This design was run with a modified .lib file in place of the original IHP SG13G2 PDK's. Gate delays, capacitances and power were changed (see the excerpt below), so these are not the results of the original IHP SG13G2. The PDK's .lef, .gds and wire RC files are unchanged.

**src/rtl/mac_result_collector.sv**
```systemverilog
// Result-stream collector for the square-accumulate datapath: frames results,
// flags accumulator wrap-around, and buffers tagged words toward a ready/valid sink.
module mac_result_collector #(
  parameter int DATA_W    = 20,
  parameter int DEPTH     = 8,
  parameter int FRAME_LEN = 16
) (
  input  logic              clk,
  input  logic              reset,
  input  logic [DATA_W-1:0] f_in,
  input  logic              f_valid,
  output logic              acc_clear,
  output logic [DATA_W-1:0] out_data,
  output logic              out_last,
  output logic              out_wrap,
  output logic              out_valid,
  input  logic              out_ready,
  output logic              overflow,
  output logic              wrap_seen,
  output logic [7:0]        drop_count
);

  localparam int PTR_W = $clog2(DEPTH);
  localparam int CNT_W = (FRAME_LEN > 1) ? $clog2(FRAME_LEN) : 1;
  localparam int ENT_W = DATA_W + 2;
  localparam logic [CNT_W-1:0] LAST_CNT = CNT_W'(FRAME_LEN - 1);
  localparam logic [PTR_W:0]   FULL_OCC = (PTR_W + 1)'(DEPTH);

  // Entry layout: {wrap, last, data}
  logic [ENT_W-1:0]  mem_q [DEPTH];
  logic [ENT_W-1:0]  head;

  logic [PTR_W-1:0]  wr_ptr_q, wr_ptr_d, rd_ptr_q, rd_ptr_d;
  logic [PTR_W:0]    occ_q, occ_d;
  logic [CNT_W-1:0]  cnt_q, cnt_d;
  logic [DATA_W-1:0] prev_f_q, prev_f_d;
  logic              frame_wrap_q, frame_wrap_d;
  logic              wrap_seen_q, wrap_seen_d;
  logic              overflow_q, overflow_d;
  logic [7:0]        drop_count_q, drop_count_d;
  logic              acc_clear_q, acc_clear_d;

  logic is_last, detect, tag_wrap, full, push, pop, drop;

  always_comb begin
    is_last  = f_valid && (cnt_q == LAST_CNT);
    // prev_f is zero at frame start, so the first sample can never compare low.
    detect   = f_valid && (cnt_q != '0) && (f_in < prev_f_q);
    tag_wrap = frame_wrap_q || detect;
    full     = (occ_q == FULL_OCC);
    pop      = (occ_q != '0) && out_ready;
    push     = f_valid && (!full || pop);
    drop     = f_valid && full && !pop;

    cnt_d        = cnt_q;
    prev_f_d     = prev_f_q;
    frame_wrap_d = frame_wrap_q;
    if (f_valid) begin
      cnt_d        = is_last ? '0 : cnt_q + 1'b1;
      prev_f_d     = is_last ? '0 : f_in;
      frame_wrap_d = is_last ? 1'b0 : tag_wrap;
    end

    acc_clear_d  = is_last;
    wrap_seen_d  = wrap_seen_q || detect;
    overflow_d   = overflow_q || drop;
    drop_count_d = drop_count_q;
    if (drop && (drop_count_q != 8'hFF)) drop_count_d = drop_count_q + 8'd1;

    wr_ptr_d = push ? wr_ptr_q + 1'b1 : wr_ptr_q;
    rd_ptr_d = pop  ? rd_ptr_q + 1'b1 : rd_ptr_q;
    occ_d    = occ_q;
    case ({push, pop})
      2'b10:   occ_d = occ_q + 1'b1;
      2'b01:   occ_d = occ_q - 1'b1;
      default: occ_d = occ_q;
    endcase
  end

  always_ff @(posedge clk) begin
    if (reset) begin
      wr_ptr_q     <= '0;
      rd_ptr_q     <= '0;
      occ_q        <= '0;
      cnt_q        <= '0;
      prev_f_q     <= '0;
      frame_wrap_q <= 1'b0;
      wrap_seen_q  <= 1'b0;
      overflow_q   <= 1'b0;
      drop_count_q <= 8'd0;
      acc_clear_q  <= 1'b0;
    end else begin
      wr_ptr_q     <= wr_ptr_d;
      rd_ptr_q     <= rd_ptr_d;
      occ_q        <= occ_d;
      cnt_q        <= cnt_d;
      prev_f_q     <= prev_f_d;
      frame_wrap_q <= frame_wrap_d;
      wrap_seen_q  <= wrap_seen_d;
      overflow_q   <= overflow_d;
      drop_count_q <= drop_count_d;
      acc_clear_q  <= acc_clear_d;
    end
  end

  // Storage needs no reset; stale contents are masked by out_valid below.
  always_ff @(posedge clk) begin
    if (push) mem_q[wr_ptr_q] <= {tag_wrap, is_last, f_in};
  end

  assign head       = mem_q[rd_ptr_q];
  assign out_valid  = (occ_q != '0);
  assign out_data   = out_valid ? head[DATA_W-1:0] : '0;
  assign out_last   = out_valid && head[DATA_W];
  assign out_wrap   = out_valid && head[DATA_W+1];
  assign acc_clear  = acc_clear_q;
  assign overflow   = overflow_q;
  assign wrap_seen  = wrap_seen_q;
  assign drop_count = drop_count_q;

endmodule

```
**config.mk**
```make
export PLATFORM = ihp-sg13g2
export DESIGN_NAME = mac_result_collector
export DESIGN_NICKNAME = d
export VERILOG_FILES = /design/src/rtl/mac_result_collector.sv
export SDC_FILE = /design/constraint.sdc
export NUM_CORES = 1
export LEC_CHECK = 0
export ABC_AREA = 1
export BUFFER_PORTS_ARGS = -buffer_cell sg13g2_buf_2
export CAP_MARGIN = 10
export CORE_MARGIN = 24
export CORE_UTILIZATION = 25
export DETAILED_ROUTE_END_ITERATION = 16
export LIB_FILES = /design/modified/sg13g2_stdcell_typ_1p20V_25C.lib
export PLACE_DENSITY = 0.45
export SLEW_MARGIN = 20
export SYNTH_ARGS = -nofsm -noshare
export SYNTH_HDL_FRONTEND = slang
export SYNTH_SLANG_ARGS = --single-unit
```
**constraint.sdc**
```tcl
create_clock -name clk -period 1.7 [get_ports clk]
set_input_delay 0.085 -clock clk [delete_from_list [all_inputs] [get_ports clk]]
set_output_delay 0.085 -clock clk [all_outputs]
set_load 0.02 [all_outputs]
```
**ihp-sg13g2_excerpts/config.mk**
```make
# From ihp-sg13g2/config.mk (excerpt)
# The design's config.mk overrides what is set with ?=.
export DONT_USE_CELLS += \
sg13g2_lgcp_1 \
sg13g2_sighold \
sg13g2_slgcp_1 \
sg13g2_dfrbp_2
export MIN_ROUTING_LAYER    ?= Metal2
export MAX_ROUTING_LAYER    ?= Metal5
```
**ihp-sg13g2_excerpts/tech.lef**
```lef
# From ihp-sg13g2/lef/sg13g2_tech.lef (excerpt)
LAYER Metal2
  TYPE ROUTING ;
  DIRECTION VERTICAL ;
  PITCH 0.48 ;
  WIDTH 0.20 ;
END Metal2
LAYER Metal3
  TYPE ROUTING ;
  DIRECTION HORIZONTAL ;
  PITCH 0.42 ;
  WIDTH 0.20 ;
END Metal3
LAYER Metal4
  TYPE ROUTING ;
  DIRECTION VERTICAL ;
  PITCH 0.48 ;
  WIDTH 0.20 ;
END Metal4
LAYER Metal5
  TYPE ROUTING ;
  DIRECTION HORIZONTAL ;
  PITCH 0.42 ;
  WIDTH 0.20 ;
END Metal5
# From ihp-sg13g2/lef/sg13g2_stdcell.lef (excerpt)
SITE CoreSite
  CLASS CORE ;
  SIZE 0.48 BY 3.78 ;
END CoreSite
```
**ihp-sg13g2_excerpts/setRC.tcl**
```tcl
# From ihp-sg13g2/setRC.tcl (excerpt)
# Resistance in kohm and capacitance in pF, per um of wire. Final timing uses extracted values instead.
set_layer_rc -layer Metal2 -resistance 2.53519E-03 -capacitance 1.69121E-04
set_layer_rc -layer Metal3 -resistance 1.54329E-03 -capacitance 1.82832E-04
set_layer_rc -layer Metal4 -resistance 6.31424E-04 -capacitance 1.66454E-04
set_layer_rc -layer Metal5 -resistance 6.84051E-04 -capacitance 8.57431E-05
set_wire_rc -signal -resistance 2.07259E-03 -capacitance 1.73072E-04
set_wire_rc -clock -resistance 2.48603E-03 -capacitance 1.44812E-04
```
**ihp-sg13g2_excerpts/modified/cells.lib**
```liberty
/* modified .lib (not the original values) */
/* Excerpt of the modified library that the flow read. It holds, for a selection of cell families,
   the type with the most total area after synthesis (run 1). It also covers part of the worst setup
   path after synthesis (run 1). Delay tables are given for some arcs of that path, cut to the rows
   and columns near its slews and loads. Where several tables fit an arc's edges, the slowest sets
   its delay; tables that set no delay on this path are left out. The other tables are samples, cut
   to their first index points. Everything else is left out. */
/* /design/modified/sg13g2_stdcell_typ_1p20V_25C.lib (modified) */
library (sg13g2_stdcell_typ_1p20V_25C) {
  delay_model : table_lookup;
  capacitive_load_unit (1,pf);
  leakage_power_unit : "1pW";
  time_unit : "1ns";
  voltage_unit : "1V";
  nom_voltage : 1.2;
  power_lut_template (POWER_7x7ds1) {
    variable_1 : input_transition_time;
    variable_2 : total_output_net_capacitance;
  }
  lu_table_template (TIMING_DELAY_7x7ds1) {
    variable_1 : input_net_transition;
    variable_2 : total_output_net_capacitance;
  }
  power_lut_template (passive_POWER_7x1ds1) {
    variable_1 : input_transition_time;
  }
  cell (sg13g2_a21oi_2) {
    area : 14.5152;
    cell_leakage_power : 309.077;
    pin (Y) {
      direction : "output";
      function : "!((A1*A2)+B1)";
      max_capacitance : 0.6;
      timing () {
        related_pin : "B1";
        timing_sense : negative_unate;
        timing_type : combinational;
        when : "(A1 * !A2)";
        cell_rise (TIMING_DELAY_7x7ds1) {
          index_1 ("0.0186, 0.0966, 0.174");
          index_2 ("0.001, 0.0468, 0.078");
          values ( \
            "0.0550729, 0.242761, 0.366793", \
            "0.0904944, 0.291035, 0.415385", \
            "0.111201, 0.337479, 0.463275" \
          );
        }
      }
      internal_power () {
        related_pin : "B1";
        rise_power (POWER_7x7ds1) {
          index_1 ("0.0186, 0.0966, 0.174");
          index_2 ("0.001, 0.0468");
          values ( \
            "0.00556641, 0.006847", \
            "0.00554921, 0.0062931", \
            "0.00613687, 0.00598626" \
          );
        }
      }
    }
    pin (A1) {
      direction : "input";
      capacitance : 0.00563865;
    }
    pin (A2) {
      direction : "input";
      capacitance : 0.00589787;
    }
    pin (B1) {
      direction : "input";
      capacitance : 0.00547091;
    }
  }
  cell (sg13g2_and2_1) {
    area : 9.072;
    cell_leakage_power : 148.619;
    pin (X) {
      direction : "output";
      function : "(A*B)";
      max_capacitance : 0.3;
      timing () {
        related_pin : "A";
        timing_sense : positive_unate;
        timing_type : combinational;
        cell_rise (TIMING_DELAY_7x7ds1) {
          index_1 ("0.0186, 0.0966, 0.174");
          index_2 ("0.001, 0.0234");
          values ( \
            "0.0974573, 0.198571", \
            "0.144776, 0.24732", \
            "0.175828, 0.279587" \
          );
        }
      }
    }
    pin (A) {
      direction : "input";
      capacitance : 0.00226288;
    }
    pin (B) {
      direction : "input";
      capacitance : 0.00225715;
    }
  }
  cell (sg13g2_buf_16) {
    area : 45.36;
    cell_leakage_power : 1967.25;
    pin (X) {
      direction : "output";
      function : "A";
      max_capacitance : 4.8;
    }
    pin (A) {
      direction : "input";
      capacitance : 0.0155154;
    }
  }
  cell (sg13g2_buf_8) {
    area : 23.5872;
    pin (X) {
      direction : "output";
      function : "A";
      max_capacitance : 2.4;
      timing () {
        related_pin : "A";
        timing_sense : positive_unate;
        timing_type : combinational;
        cell_fall (TIMING_DELAY_7x7ds1) {
          index_1 ("0.0186, 0.0966");
          index_2 ("0.001, 0.1872, 0.312");
          values ( \
            "0.0977132, 0.199305, 0.254668", \
            "0.155307, 0.258774, 0.31423" \
          );
        }
      }
    }
    pin (A) {
      direction : "input";
      capacitance : 0.00779486;
    }
  }
  cell (sg13g2_dfrbpq_1) {
    area : 48.9888;
    cell_leakage_power : 495.201;
    pin (Q) {
      direction : "output";
      function : "IQ";
      max_capacitance : 0.3;
      timing () {
        related_pin : "CLK";
        timing_sense : non_unate;
        timing_type : rising_edge;
        cell_rise (TIMING_DELAY_7x7ds1) {
          index_1 ("0.0186, 0.0966");
          index_2 ("0.001, 0.0234, 0.039");
          values ( \
            "0.229779, 0.325687, 0.389362", \
            "0.285008, 0.381762, 0.445607" \
          );
        }
      }
    }
    pin (CLK) {
      direction : "input";
      capacitance : 0.00232653;
      internal_power () {
        rise_power (passive_POWER_7x1ds1) {
          index_1 ("0.0186, 0.0966, 0.174");
          values ( \
            "0.00994212, 0.00959445, 0.00961821" \
          );
        }
      }
    }
    pin (D) {
      direction : "input";
      capacitance : 0.00119248;
    }
    pin (RESET_B) {
      direction : "input";
      capacitance : 0.00427279;
    }
    ff (IQ,IQN) {
      clear : "RESET_B'";
      clocked_on : "CLK";
      next_state : "D";
    }
  }
  cell (sg13g2_inv_1) {
    area : 5.4432;
    cell_leakage_power : 85.6844;
    pin (Y) {
      direction : "output";
      function : "!(A)";
      max_capacitance : 0.3;
    }
    pin (A) {
      direction : "input";
      capacitance : 0.0026954;
    }
  }
  cell (sg13g2_inv_2) {
    area : 7.2576;
    pin (Y) {
      direction : "output";
      function : "!(A)";
      max_capacitance : 0.6;
      timing () {
        related_pin : "A";
        timing_sense : negative_unate;
        timing_type : combinational;
        cell_fall (TIMING_DELAY_7x7ds1) {
          index_1 ("0.0186, 0.0966");
          index_2 ("0.001, 0.0468");
          values ( \
            "0.0174758, 0.0723836", \
            "0.0345603, 0.118421" \
          );
        }
      }
    }
    pin (A) {
      direction : "input";
      capacitance : 0.00533439;
    }
  }
  cell (sg13g2_inv_4) {
    area : 10.8864;
    pin (Y) {
      direction : "output";
      function : "!(A)";
      max_capacitance : 1.2;
      timing () {
        related_pin : "A";
        timing_sense : negative_unate;
        timing_type : combinational;
        cell_rise (TIMING_DELAY_7x7ds1) {
          index_1 ("0.0186, 0.0966, 0.174");
          index_2 ("0.001, 0.0936");
          values ( \
            "0.0168771, 0.0852537", \
            "0.0313767, 0.128092", \
            "0.0383506, 0.161943" \
          );
        }
      }
    }
    pin (A) {
      direction : "input";
      capacitance : 0.0105478;
    }
  }
  cell (sg13g2_mux2_1) {
    area : 18.144;
    cell_leakage_power : 278.363;
    pin (X) {
      direction : "output";
      function : "(!S*A0)+(S*A1)";
      max_capacitance : 0.3;
      timing () {
        related_pin : "A0";
        timing_sense : positive_unate;
        timing_type : combinational;
        cell_rise (TIMING_DELAY_7x7ds1) {
          index_1 ("0.0186, 0.0966");
          index_2 ("0.001, 0.0234, 0.039");
          values ( \
            "0.114311, 0.216491, 0.280719", \
            "0.165695, 0.268357, 0.332724" \
          );
        }
      }
    }
    pin (A0) {
      direction : "input";
      capacitance : 0.00272494;
    }
    pin (A1) {
      direction : "input";
      capacitance : 0.00282692;
    }
    pin (S) {
      direction : "input";
      capacitance : 0.0049493;
    }
  }
  cell (sg13g2_nand2b_1) {
    area : 9.072;
    cell_leakage_power : 105.467;
    pin (Y) {
      direction : "output";
      function : "!(!A_N*B)";
      max_capacitance : 0.3;
      timing () {
        related_pin : "A_N";
        timing_sense : positive_unate;
        timing_type : combinational;
        cell_rise (TIMING_DELAY_7x7ds1) {
          index_1 ("0.0186, 0.0966, 0.174");
          index_2 ("0.001, 0.0234, 0.039");
          values ( \
            "0.0588616, 0.132846, 0.182025", \
            "0.0965484, 0.171178, 0.220568", \
            "0.120317, 0.195629, 0.244941" \
          );
        }
      }
    }
    pin (A_N) {
      direction : "input";
      capacitance : 0.00224218;
    }
    pin (B) {
      direction : "input";
      capacitance : 0.00302537;
    }
  }
  cell (sg13g2_nor2_1) {
    area : 7.2576;
    cell_leakage_power : 82.9235;
    pin (Y) {
      direction : "output";
      function : "!(A+B)";
      max_capacitance : 0.3;
      internal_power () {
        related_pin : "B";
        rise_power (POWER_7x7ds1) {
          index_1 ("0.0186, 0.0966");
          index_2 ("0.001, 0.0234, 0.039");
          values ( \
            "0.00322055, 0.00382292, 0.00382653", \
            "0.00310027, 0.00345773, 0.00350893" \
          );
        }
      }
    }
    pin (A) {
      direction : "input";
      capacitance : 0.00252376;
    }
    pin (B) {
      direction : "input";
      capacitance : 0.00242282;
    }
  }
  cell (sg13g2_nor3_2) {
    area : 16.3296;
    pin (Y) {
      direction : "output";
      function : "!(A+B+C)";
      max_capacitance : 0.6;
      timing () {
        related_pin : "A";
        timing_sense : negative_unate;
        timing_type : combinational;
        cell_fall (TIMING_DELAY_7x7ds1) {
          index_1 ("0.0966, 0.174, 0.3294");
          index_2 ("0.001, 0.0468");
          values ( \
            "0.0537828, 0.121858", \
            "0.0706377, 0.156673", \
            "0.0938536, 0.209797" \
          );
        }
      }
    }
    pin (A) {
      direction : "input";
      capacitance : 0.00478054;
    }
    pin (B) {
      direction : "input";
      capacitance : 0.00477399;
    }
    pin (C) {
      direction : "input";
      capacitance : 0.00462464;
    }
  }
  cell (sg13g2_o21ai_1) {
    area : 9.072;
    cell_leakage_power : 143.103;
    pin (Y) {
      direction : "output";
      function : "!((A1+A2)*B1)";
      max_capacitance : 0.3;
      timing () {
        related_pin : "A1";
        timing_sense : negative_unate;
        timing_type : combinational;
        cell_rise (TIMING_DELAY_7x7ds1) {
          index_1 ("0.0186, 0.0966");
          index_2 ("0.001, 0.0234");
          values ( \
            "0.0975886, 0.326495", \
            "0.139209, 0.373807" \
          );
        }
      }
    }
    pin (A1) {
      direction : "input";
      capacitance : 0.00279839;
    }
    pin (A2) {
      direction : "input";
      capacitance : 0.0027727;
    }
    pin (B1) {
      direction : "input";
      capacitance : 0.00266399;
    }
  }
  cell (sg13g2_or2_1) {
    area : 9.072;
    cell_leakage_power : 82.7244;
    pin (X) {
      direction : "output";
      function : "(A+B)";
      max_capacitance : 0.3;
      timing () {
        related_pin : "A";
        timing_sense : positive_unate;
        timing_type : combinational;
        cell_rise (TIMING_DELAY_7x7ds1) {
          index_1 ("0.0186, 0.0966");
          index_2 ("0.001, 0.0234");
          values ( \
            "0.0766587, 0.166384", \
            "0.127201, 0.217638" \
          );
        }
      }
    }
    pin (A) {
      direction : "input";
      capacitance : 0.00244406;
    }
    pin (B) {
      direction : "input";
      capacitance : 0.00227415;
    }
  }
  cell (sg13g2_tiehi) {
    area : 7.2576;
    cell_leakage_power : 74.3246;
    pin (L_HI) {
      direction : "output";
      function : "1";
    }
  }
  cell (sg13g2_xnor2_1) {
    area : 14.5152;
    cell_leakage_power : 274.621;
    pin (Y) {
      direction : "output";
      function : "!(A^B)";
      max_capacitance : 0.3;
      timing () {
        related_pin : "A";
        timing_sense : non_unate;
        timing_type : combinational;
        cell_rise (TIMING_DELAY_7x7ds1) {
          index_1 ("0.0186, 0.0966");
          index_2 ("0.001, 0.0234");
          values ( \
            "0.0712589, 0.244204", \
            "0.107339, 0.286344" \
          );
        }
      }
    }
    pin (A) {
      direction : "input";
      capacitance : 0.00674615;
    }
    pin (B) {
      direction : "input";
      capacitance : 0.00610597;
    }
  }
}
```
The following results are with the modified .lib, not the original.
The excerpt's cells in the synthesized netlist (run 1)
Instances and area
  dfrbpq_1: count 225, total area 11022.5 µm²
  a21oi_2: count 90, total area 1306.4 µm²
  nor2_1: count 168, total area 1219.3 µm²
  buf_16: count 17, total area 771.1 µm²
  mux2_1: count 41, total area 743.9 µm²
  buf_8: count 26, total area 613.3 µm²
  inv_1: count 103, total area 560.6 µm²
  nand2b_1: count 46, total area 417.3 µm²
  o21ai_1: count 24, total area 217.7 µm²
  nor3_2: count 11, total area 179.6 µm²
  inv_2: count 11, total area 79.8 µm²
  inv_4: count 6, total area 65.3 µm²
  xnor2_1: count 3, total area 43.5 µm²
  and2_1: count 2, total area 18.1 µm²
  or2_1: count 1, total area 9.1 µm²
  tiehi: count 1, total area 7.3 µm²
  types not in the excerpt (17): count 457, total area 4509.5 µm²
  total: count 1232, total area 21784.4 µm²

Cell delays on the worst setup path before layout (run 1)
No wires, ideal clock.
Launch
  kind: register -> register
  clock arrival at the launching flip-flop: 0.0000 ns
Arc by arc
  dfrbpq_1: timing arc CLK -> Q, edge in and out rise -> rise, input transition 0.0000 ns, fanout 4, load capacitance 0.0245 pF, arc delay 0.3167 ns
  nor3_2: timing arc A -> Y, edge in and out rise -> fall, input transition 0.1579 ns, fanout 1, load capacitance 0.0077 pF, arc delay 0.0791 ns
  buf_8: timing arc A -> X, edge in and out fall -> fall, input transition 0.0507 ns, fanout 6, load capacitance 0.0256 pF, arc delay 0.1350 ns
  inv_4: timing arc A -> Y, edge in and out fall -> rise, input transition 0.0406 ns, fanout 2, load capacitance 0.0073 pF, arc delay 0.0261 ns
  nor3_2: timing arc C -> Y, edge in and out rise -> fall, input transition 0.0194 ns, fanout 2, load capacitance 0.0100 pF, arc delay 0.0310 ns
  nor2_2: timing arc B -> Y, edge in and out fall -> rise, input transition 0.0447 ns, fanout 4, load capacitance 0.0186 pF, arc delay 0.0903 ns
  inv_4: timing arc A -> Y, edge in and out rise -> fall, input transition 0.0917 ns, fanout 6, load capacitance 0.0189 pF, arc delay 0.0476 ns
  nor2_2: timing arc B -> Y, edge in and out fall -> rise, input transition 0.0330 ns, fanout 1, load capacitance 0.0054 pF, arc delay 0.0464 ns
  inv_2: timing arc A -> Y, edge in and out rise -> fall, input transition 0.0428 ns, fanout 3, load capacitance 0.0135 pF, arc delay 0.0403 ns
  nor3_2: timing arc C -> Y, edge in and out fall -> rise, input transition 0.0309 ns, fanout 1, load capacitance 0.0158 pF, arc delay 0.1113 ns
  buf_16: timing arc A -> X, edge in and out rise -> rise, input transition 0.1302 ns, fanout 7, load capacitance 0.0708 pF, arc delay 0.1836 ns
  buf_16: timing arc A -> X, edge in and out rise -> rise, input transition 0.0561 ns, fanout 10, load capacitance 0.0254 pF, arc delay 0.1223 ns
  nor2_1: timing arc B -> Y, edge in and out rise -> fall, input transition 0.0342 ns, fanout 1, load capacitance 0.0053 pF, arc delay 0.0353 ns
  a21oi_2: timing arc B1 -> Y, edge in and out fall -> rise, input transition 0.0310 ns, fanout 1, load capacitance 0.0012 pF, arc delay 0.0615 ns
At the end point
  data arrival time: 1.3266 ns
  required time: 1.5173 ns
  setup slack: 0.1907 ns

The following results are with the modified .lib, not the original.
==> flow_summary_export.csv, run 1 <==
group,metric,value,unit
global_routing,grt_pass1_vias,9708,
global_routing,grt.total_usage,0.0485,
global_routing,grt.overflow.total,0,
timing,drv_fanout,0,
timing,fin_tns_setup,-10430,ps
drt,wl_metal2,22900,µm
die,row_count,77,
worst_setup_path,path_class,"register to primary output",
pwr,power.leakage,4830,nW
drt,wl_per_cell,25.6,µm
yosys,yosys_most_used_dff,"dfrbpq_1",
worst_setup_path,cpMaxStageDelayCell,"dfrbpq_2",
worst_setup_path,reg2reg_depth,14,
final_layout,antenna_cells,0,
final_layout,final_cells,1713,
place,dp_hpwl,32300,µm
drt,metal3_length,20600,µm
global_routing,antenna_found_initial,0,
timing,setup_viol_count_final,40,
worst_setup_path,crit_arrival,2110,ps
run_status,outcome,"finished, violations left",
pwr,power.switching,0.00415,W
clock_tree,clk_latency,430,ps
worst_setup_path,r2r_slack,-350,ps
die,fp.dieArea,0.118,mm²
pwr,power_density,609,mW/mm²
timing,worst_slew_pin_slew,511,ps
worst_setup_path,cpPeakStageDelay,320,ps
place,globalplace.congestion,0.484,
yosys,synth.largest_area_cell,"dfrbpq_1",
yosys,syn_inst,1232,
drt,drc,0,
min_path,min_from,"f_in[2]",
final_layout,final_area,0.0285,mm²
yosys,avgSynthCellArea,17.7,µm²
timing,max_freq,0.455,GHz
final_layout,nNetsFinal,1734,
worst_setup_path,path_depth,7,
clock_tree,cts_buffer_depth,3,
yosys,synth-warning-count,1,
yosys,synth_most_common_cell,"dfrbpq_1",
global_routing,grt_max_degree,9,
drt,route.metal4.wl,262,µm
yosys,synth_common_cells,"225 x dfrbpq_1, 168 x nor2_1, 139 x a21oi_1",
drt,drt_iter0_markers,315,
die,initial_core_util,0.254,
run,drv_cap,0,
timing,post-route-period-util,1.29,
pwr,combinationalPowerShare,0.251,
timing,fin_ws,-497,ps
yosys,synthesis.area,0.0218,mm²
timing,relSlewSlack,0.796,
worst_setup_path,cp-endpoint,"out_data[15]",
drt,via_count,9252,
worst_setup_path,crit_fanout,8,
clock_tree,cts_max_level,3,
worst_setup_path,required,1620,ps
drt,firstDrtPassIters,4,
clock_tree,cts_tree,"done",
pwr,clock_power_share,0.268,
global_routing,grt_pass1_wl,66100,µm
final_layout,fill_cells,5612,
pwr,p_int,0.0132,W
min_path,hp-class,"input port to register",
pwr,p_sw_frac,0.239,
yosys,synthTopCellsByArea,"dfrbpq_1 51%, a21oi_2 6.0%, a21oi_1 5.8%",
worst_setup_path,r2r-end,"occ_q[2]",
clock_tree,numCtsBuffers,38,
timing,hold_viol_final,0,
drt,highest_layer,"Metal4",
die,core_area,0.0859,mm²
clock_tree,clk_pin_slew,40,ps
die,ios,58,
die,die_x,343,µm
place,postPlaceCellArea,0.0247,mm²
worst_setup_path,crit_chain,"buf_8 > buf_16 > buf_16 > mux2_1 > a22oi_1 > a221oi_1 > buf_2",
timing,hold_ws,343,ps
clock_tree,clock-root-buffer,"buf_16",
drt,final_antenna_net_count,0,
worst_setup_path,crit_family,"buffers and inverters",
final_layout,area_growth,31.0,%
worst_setup_path,critPathBufInv,4,
yosys,synth_seq_cells,225,
clock_tree,clkSinkCount,225,
run_status,violations,"negative setup slack",
yosys,synth_top_area_frac,0.506,
die,tap_cells,0,
worst_setup_path,critPathLaunchType,"register",
drt,routed_wl,43800,µm
pwr,seqPwrFrac,0.480,
pwr,finalPower,0.0174,W
timing,slew_viol_final,0,
worst_setup_path,cpMostUsedCell,"buf_16",
timing,rsz0062_at_grt,"yes",
pwr,vdd_drop_max,7.47,mV
die,die_y,343,µm
timing,skew,7.78,ps
yosys,synth.distinct_cells,33,
timing,fin_crit,2200,ps
drt,avgViaCountPerCell,5.40,
yosys,seq_area_frac_synth,0.506,
place,port_buffers,57,
place,post-place-cells,1600,
final_layout,drive_gt1_frac,0.288,
worst_setup_path,end_kind,"primary output",
worst_setup_path,reg2reg_from,"occ_q[2]",
[flip-flops by register name, summed over array words and instances (netlist names), 3 cells and up, named ones only]
| register | count |
|---|---|
| drop_count | 8 |
| occ_q | 4 |
| prev_f_q | 20 |
| cnt_q | 4 |
| wr_ptr_q | 3 |
| mem_q | 176 |
| rd_ptr_q | 3 |
[what timing repair did]
item / CTS / global route
pin swaps: 14 / 21
setup buffers: 9 / 51
hold endpoints to repair: 31 / 0
endpoints found under the setup margin: 31 / 89
gates resized for setup: 29 / 129
hold buffers: 23 / 0
[power groups by stage]
stage / Sequential, W / Clock, W / Combinational, W
6_report: 0.00834 / 0.00466 / 0.00437
5_1_grt: 0.00845 / 0.00498 / 0.00483
4_1_cts: 0.00835 / 0.00478 / 0.00421
3_5_place_dp: 0.00841 / 0 / 0.00406
3_3_place_gp: 0.00841 / 0 / 0.00403
2_1_floorplan: 0.00826 / 0 / 0.00271
[per-layer routing]
metal / GRT usage / up-vias
Metal5: 0 / -
Metal3: 0.0847 / 51
Metal2: 0.111 / 4145
Metal1: - / 5056
Metal4: 0 / 0
[placed cells by master, fill, tap and decap left out]
cell type,n
o21ai_1,24
and3_1,1
buf_16,71
nor2b_2,6
nand3_1,24
xor2_1,1
a21oi_1,127
tiehi,225
nor2_2,107
nand2_1,33
a221oi_1,44
nor3_2,20
dfrbpq_2,8
inv_2,15
buf_4,5
xnor2_1,3
a21oi_2,102
mux2_1,41
a22oi_1,29
inv_4,6
buf_8,59
nor4_1,3
dfrbpq_1,217
inv_1,99
nand2_2,14
nor3_1,16
buf_1,107
nor2_1,130
or2_1,1
inv_8,1
nand2b_1,46
nor2b_1,23
buf_2,80
and2_1,2
dlygate4sd3_1,23
[area by class of cell]
| cell class | count | area, µm² | area share |
|---|---|---|---|
| multi-input cells | 797 | 8570 | 0.300 |
| clock buffers | 43 | 1910 | 0.0671 |
| flip-flops and latches | 225 | 11000 | 0.387 |
| inverters | 121 | 731 | 0.0256 |
| tie cells | 225 | 1630 | 0.0572 |
| repair buffers | 302 | 4650 | 0.163 |
[through the flow]
stage,utilization,setup slack (ps)
6_report,0.332,-497
5_1_grt,0.332,-700
4_1_cts,0.319,-599
3_5_place_dp,0.288,-205
3_3_place_gp,0.288,-165
2_1_floorplan,-,191
[cells by family after synthesis]
logic type,after synthesis,synth area share
and+or+nand+nor,426,0.171
xor gates and xnor gates,4,0.00267
muxes,41,0.0341
other,1,0.000333
buffers and inverters,209,0.114
DFF,225,0.506
AOI/OAI and AO/OA,326,0.172
[worst min-delay path, delay by kind of cell]
family	cells	cell delay, ps
AOI/OAI and AO/OA	1	130
buffers and inverters	3	470
[worst min-delay path by stage]
stage	to	slack, ps	cells after the start
global placement	occ_q[0]	360	2
floorplan	mem_q[0][0]	220	2
CTS	mem_q[2][1]	300	4
detailed placement	occ_q[0]	350	2
global route	mem_q[2][1]	320	4
finish	mem_q[0][2]	340	4
Note: power is estimated with default switching activity, not from simulation.
==> run 2: changes to the inputs <==
--- a/config.mk
+++ b/config.mk
@@ -13,6 +13,7 @@
 export DETAILED_ROUTE_END_ITERATION = 16
 export LIB_FILES = /design/modified/sg13g2_stdcell_typ_1p20V_25C.lib
 export PLACE_DENSITY = 0.45
+export RECOVER_POWER = 25
 export SLEW_MARGIN = 20
 export SYNTH_ARGS = -nofsm -noshare
 export SYNTH_HDL_FRONTEND = slang
The following results are with the modified .lib, not the original.
==> run 2 against run 1 <==
Compared with the run above:
- the flow still finishes with violations (negative setup slack)
- sequential share of layout area rose by 0.099 points
- utilization fell by 0.084 points
- die area did not move
- first-iteration DRC count rose by 0.32%
- largest power group unchanged
==> flow_summary_export.csv, run 2 (same netlist as run 1, synthesis figures left out) <==
group,metric,value,unit
worst_setup_path,reg2reg_from,"occ_q[2]",
final_layout,multi_input_area,0.00855,mm²
die,tap_cells,0,
final_layout,nNetsFinal,1734,
drt,wl_per_cell,25.6,µm
timing,max_freq,0.455,GHz
min_path,min_to,"mem_q[2][1]",
final_layout,final_common_cell,"tiehi",
timing,fin_ws,-497,ps
worst_setup_path,required,1620,ps
die,die_x,343,µm
worst_setup_path,crit_arrival,2110,ps
clock_tree,cts_buffer_depth,3,
timing,relSlewSlack,0.796,
global_routing,antenna_found_initial,0,
global_routing,grt.total_usage,0.0485,
pwr,finalPower,0.0174,W
timing,setup_viol_count_final,217,
final_layout,largest_register_ffs,176,
pwr,power.leakage,4830,nW
final_layout,final_cells,1713,
global_routing,grt_pass1_vias,9708,
drt,wl_metal2,22900,µm
global_routing,grt_pass1_wl,66100,µm
clock_tree,clk_latency,430,ps
clock_tree,numCtsBuffers,38,
min_path,holdPathStages,4,
worst_setup_path,critPathLaunchType,"register",
die,core_area,0.0859,mm²
drt,avgViaCountPerCell,5.39,
drt,routed_wl,43800,µm
drt,highest_layer,"Metal4",
final_layout,drive_gt1_frac,0.276,
drt,drt_iter0_markers,316,
timing,drv_fanout,0,
global_routing,grt_max_degree,9,
worst_setup_path,r2r_slack,-470,ps
min_path,min_from,"f_in[1]",
timing,hold_viol_final,0,
pwr,vdd_drop_max,8.55,mV
worst_setup_path,crit_fanout,8,
place,dp_hpwl,32300,µm
run_status,outcome,"finished, violations left",
global_routing,grt.overflow.total,0,
worst_setup_path,path_class,"register to primary output",
final_layout,regMostFlops,"mem_q",
run,drv_cap,0,
final_layout,area_growth,30.6,%
final_layout,fill_cells,5623,
drt,route.metal4.wl,245,µm
die,ios,58,
drt,metal3_length,20700,µm
timing,slew_viol_final,0,
place,port_buffers,57,
drt,final_antenna_net_count,0,
run_status,violations,"negative setup slack",
final_layout,mostFrequentLayoutCells,"225 x tiehi, 217 x dfrbpq_1, 132 x nor2_1",
worst_setup_path,reg2reg_depth,14,
timing,worst_slew_pin_slew,511,ps
clock_tree,cts_max_level,3,
die,row_count,77,
die,die_y,343,µm
final_layout,antenna_cells,0,
clock_tree,clock-root-buffer,"buf_16",
clock_tree,clkSinkCount,225,
pwr,power_density,610,mW/mm²
drt,via_count,9240,
timing,rsz0062_at_grt,"yes",
worst_setup_path,end_kind,"primary output",
die,fp.dieArea,0.118,mm²
min_path,hp-class,"input port to register",
drt,drc,0,
place,post-place-cells,1600,
clock_tree,clk_pin_slew,40,ps
timing,post-route-period-util,1.29,
final_layout,register_area,0.0110,mm²
final_layout,post-route-util,0.331,
clock_tree,cts_tree,"done",
timing,fin_crit,2200,ps
drt,firstDrtPassIters,4,
place,globalplace.congestion,0.484,
worst_setup_path,r2r-end,"occ_q[2]",
die,initial_core_util,0.254,
timing,skew,8.19,ps
==> run 2: cell types whose count changed in the layout (fill, tap and decap cells not counted), moves of 2 or more <==
cell     previous run  this run
inv_1              99       101
nand2_1            33        35
nor2_1            130       132
nor2_2            107       105
buf_1             107       121
nand2_2            14        12
buf_2              80        67
==> run 2: critical path, stage by stage, from the launching register on <==
cell,delay (ps)
dfrbpq_2,320
buf_8,180
buf_16,140
buf_16,130
mux2_1,210
a22oi_1,90
a221oi_1,310
buf_2,300
==> run 2: cell type report <==
cell class / instances / area share
Clock buffer: 43 / 0.0673
Inverter: 121 / 0.0254
Multi-Input combinational cell: 797 / 0.300
Sequential cell: 225 / 0.388
Tie cell: 225 / 0.0574
Timing Repair Buffer: 302 / 0.162
==> run 2: how the worst max path moves through the flow <==
stage,start,to,cells after the start
2_1_floorplan,occ_q[0],mem_q[5][16],13
3_3_place_gp,register,out_data[14],7
3_5_place_dp,register,out_data[14],7
4_1_cts,register,out_data[14],7
5_1_grt,register,out_data[16],6
6_report,register,out_data[15],7
==> run 2: layer usage <==
metal | vias up | track usage
Metal3 | 47 | 0.0847
Metal5 | - | 0
Metal2 | 4142 | 0.111
Metal1 | 5051 | -
Metal4 | 0 | 0
==> run 2: power breakdown <==
| part | total [W] | switching [W] | internal (W) |
|---|---|---|---|
| clock | 0.00466 | 0.00161 | 0.00305 |
| sequential | 0.00834 | 0.000435 | 0.00791 |
| combinational | 0.00435 | 0.00209 | 0.00226 |
==> run 2: repair_timing <==
| action | 4_1_cts | 5_1_grt |
|---|---|---|
| pin swaps | 14 | 21 |
| hold buffers | 23 | 0 |
| hold endpoints to repair | 31 | 0 |
| gates resized for setup | 29 | 129 |
| setup endpoints to repair | 31 | 89 |
| setup buffers | 9 | 51 |
==> run 2: through the flow <==
stage                     worst slack (ps)  instance area, µm²  TNS (ps)  hold slack, ps
after floorplan                        191               23400         0             221
after global placement                -165               24700     -1860             361
after detailed placement              -205               24700     -2710             353
final                                 -497               28500    -33440             355
after global routing                  -700               28500    -69030             320
after CTS                             -599               27400    -11870             296
==> run 3: changes to the inputs <==
--- a/config.mk
+++ b/config.mk
@@ -14,6 +14,7 @@
 export LIB_FILES = /design/modified/sg13g2_stdcell_typ_1p20V_25C.lib
 export PLACE_DENSITY = 0.45
 export RECOVER_POWER = 25
+export SETUP_SLACK_MARGIN = 0.4
 export SLEW_MARGIN = 20
 export SYNTH_ARGS = -nofsm -noshare
 export SYNTH_HDL_FRONTEND = slang
The following results are with the modified .lib, not the original.
==> run 3 against run 2 <==
Compared with the run above:
- the run still ends with negative setup slack unresolved
- largest power group unchanged
- fmax increased by 0.57%
- sequential power increased by 0.7%
- non-clock buffer count increased by 66
- sequential share of layout area decreased by 3.0 points
- global-route usage increased by 0.30 points
- via count increased by 1.9%
- largest cell class unchanged
- clock-buffer cell count unchanged
- cell count increased by 3.9%
- clock skew about the same
- utilization increased by 2.8 points
- register-to-register slack improved by 400 ps
==> flow_summary_export.csv, run 3 (same netlist as run 1, synthesis figures left out) <==
group,metric,value,unit
timing,post-route-period-util,1.29,
worst_setup_path,end_kind,"primary output",
final_layout,regMostFlops,"mem_q",
final_layout,area_growth,41.6,%
die,ios,58,
place,dp_hpwl,32800,µm
pwr,power.switching,0.00433,W
drt,avgViaCountPerCell,5.29,
timing,skew,8.04,ps
run,drv_cap,0,
die,die_x,343,µm
worst_setup_path,path_class,"register to primary output",
timing,fin_ws,-485,ps
run_status,outcome,"finished, violations left",
worst_setup_path,cpMaxStageDelayCell,"dfrbpq_2",
worst_setup_path,cpMostUsedCell,"buf_8",
global_routing,grt_pass1_vias,10118,
global_routing,grt_pass1_wl,70000,µm
global_routing,grt_max_degree,9,
timing,worst_slew_pin_slew,509,ps
pwr,clock_power_share,0.260,
pwr,vdd_drop_max,6.22,mV
worst_setup_path,crit_fanout,5,
drt,firstDrtPassIters,4,
drt,routed_wl,45900,µm
clock_tree,cts_tree,"done",
final_layout,drive_gt1_frac,0.384,
die,row_count,77,
timing,setup_viol_count_final,48,
worst_setup_path,cpPeakStageDelay,300,ps
pwr,power.leakage,4720,nW
timing,drv_fanout,0,
timing,fin_crit,2180,ps
worst_setup_path,required,1620,ps
final_layout,largest_register_ffs,176,
place,post-place-cells,1608,
worst_setup_path,crit_family,"buffers and inverters",
pwr,power_density,580,mW/mm²
worst_setup_path,critPathBufInv,5,
final_layout,nNetsFinal,1800,
place,port_buffers,57,
final_layout,mostFrequentLayoutCells,"225 x tiehi, 213 x dfrbpq_1, 184 x nor2_2",
final_layout,antenna_cells,0,
die,tap_cells,0,
clock_tree,clock-root-buffer,"buf_16",
timing,hold_viol_final,0,
drt,via_count,9414,
clock_tree,cts_buffer_depth,3,
pwr,seqPwrFrac,0.469,
clock_tree,numCtsBuffers,38,
clock_tree,clkSinkCount,225,
worst_setup_path,critPathLaunchType,"register",
pwr,combinationalPowerShare,0.270,
timing,relSlewSlack,0.797,
place,globalplace.congestion,0.486,
min_path,hp-class,"input port to register",
pwr,p_sw_frac,0.242,
drt,drc,0,
clock_tree,clk_pin_slew,40,ps
die,core_area,0.0859,mm²
global_routing,antenna_found_initial,0,
pwr,finalPower,0.0179,W
final_layout,final_common_cell,"tiehi",
clock_tree,clk_latency,430,ps
drt,wl_per_cell,25.8,µm
final_layout,final_cells,1779,
pwr,p_int,0.0136,W
drt,final_antenna_net_count,0,
timing,rsz0062_at_grt,"yes",
clock_tree,cts_max_level,3,
worst_setup_path,crit_chain,"buf_8 > buf_2 > buf_8 > mux2_1 > a221oi_1 > a221oi_1 > buf_2 > buf_8",
global_routing,grt.overflow.total,0,
die,die_y,343,µm
timing,max_freq,0.458,GHz
die,fp.dieArea,0.118,mm²
timing,slew_viol_final,0,
die,initial_core_util,0.254,
worst_setup_path,crit_arrival,2100,ps
drt,drt_iter0_markers,345,
run_status,violations,"negative setup slack",
global_routing,grt.total_usage,0.0514,
run 3: changes by cell type in the layout (fill, tap and decap cells not counted), sizes merged:
cell | previous run | this run
buf | 322 | 391
dlygate4sd3 | 23 | 20
run 3: what timing repair did:
| item | 4_1_cts | 5_1_grt |
|---|---|---|
| cloned | 0 | 0 |
| endpoints found under the setup margin | 232 | 241 |
| hold endpoints to repair | 25 | 0 |
| hold buffers | 20 | 0 |
| setup buffers | 82 | 26 |
| pin swaps | 39 | 26 |
| resized for setup | 296 | 69 |
run 3: stage by stage:
stage / utilization / instance area [µm²] / setup TNS (ps) / setup slack [ps] / hold WS [ps]
global route: 0.359 / 30800 / -22300 / -683 / 32.8
finish: 0.359 / 30800 / -9100 / -485 / 26.5
CTS: 0.352 / 30200 / -10750 / -598 / -11.9
floorplan: - / 24200 / 0 / 255 / 229
detailed placement: 0.290 / 24900 / -995 / -143 / 371
global placement: 0.290 / 24900 / -622 / -106 / 362
run 3: area by class of cell:
| type | count | area (µm²) |
|---|---|---|
| flip-flops and latches | 225 | 11000 |
| clock buffers | 43 | 1910 |
| multi-input cells | 797 | 9190 |
| tie cells | 225 | 1630 |
| fillers | 5492 | 55100 |
| inverters | 121 | 782 |
| repair buffers | 368 | 6280 |
run 3: power by group through the flow:
stage / registers [W] / clock network, W / logic, W
finish: 0.00840 / 0.00466 / 0.00484
global placement: 0.00843 / 0 / 0.00401
floorplan: 0.00828 / 0 / 0.00279
global route: 0.00851 / 0.00499 / 0.00532
detailed placement: 0.00843 / 0 / 0.00404
CTS: 0.00841 / 0.00477 / 0.00477
run 3: worst reg2reg max path, stage by stage, from the launching register on:
cell      delay, ps
dfrbpq_2        280
inv_1            70
buf_8           150
buf_1           110
buf_1           110
nand2_2          70
nand2_2          80
nor2_2          100
inv_2            50
nor2_2           70
nor2_2           50
a21oi_2         130
a21oi_2         140
nor2_1           70
nor2_1           50
nor3_2           60
run 3: routing by layer:
| layer | GRT usage | wire length (µm) | share of wire |
|---|---|---|---|
| Metal2 | 0.119 | 23900 | 0.52 |
| Metal3 | 0.0892 | 21500 | 0.47 |
| Metal4 | 0 | 419 | 0.0091 |
| Metal5 | 0 | 4 | 0.000087 |
run 3: final timing paths:
path                  to  cells after the start       from  slack (ps)
min          prev_f_q[9]                      3    f_in[9]          30
max reg2reg     occ_q[3]                     15   occ_q[3]         -70
min reg2reg    wrap_seen                      2  wrap_seen         400
max          out_data[1]                      8   register        -480
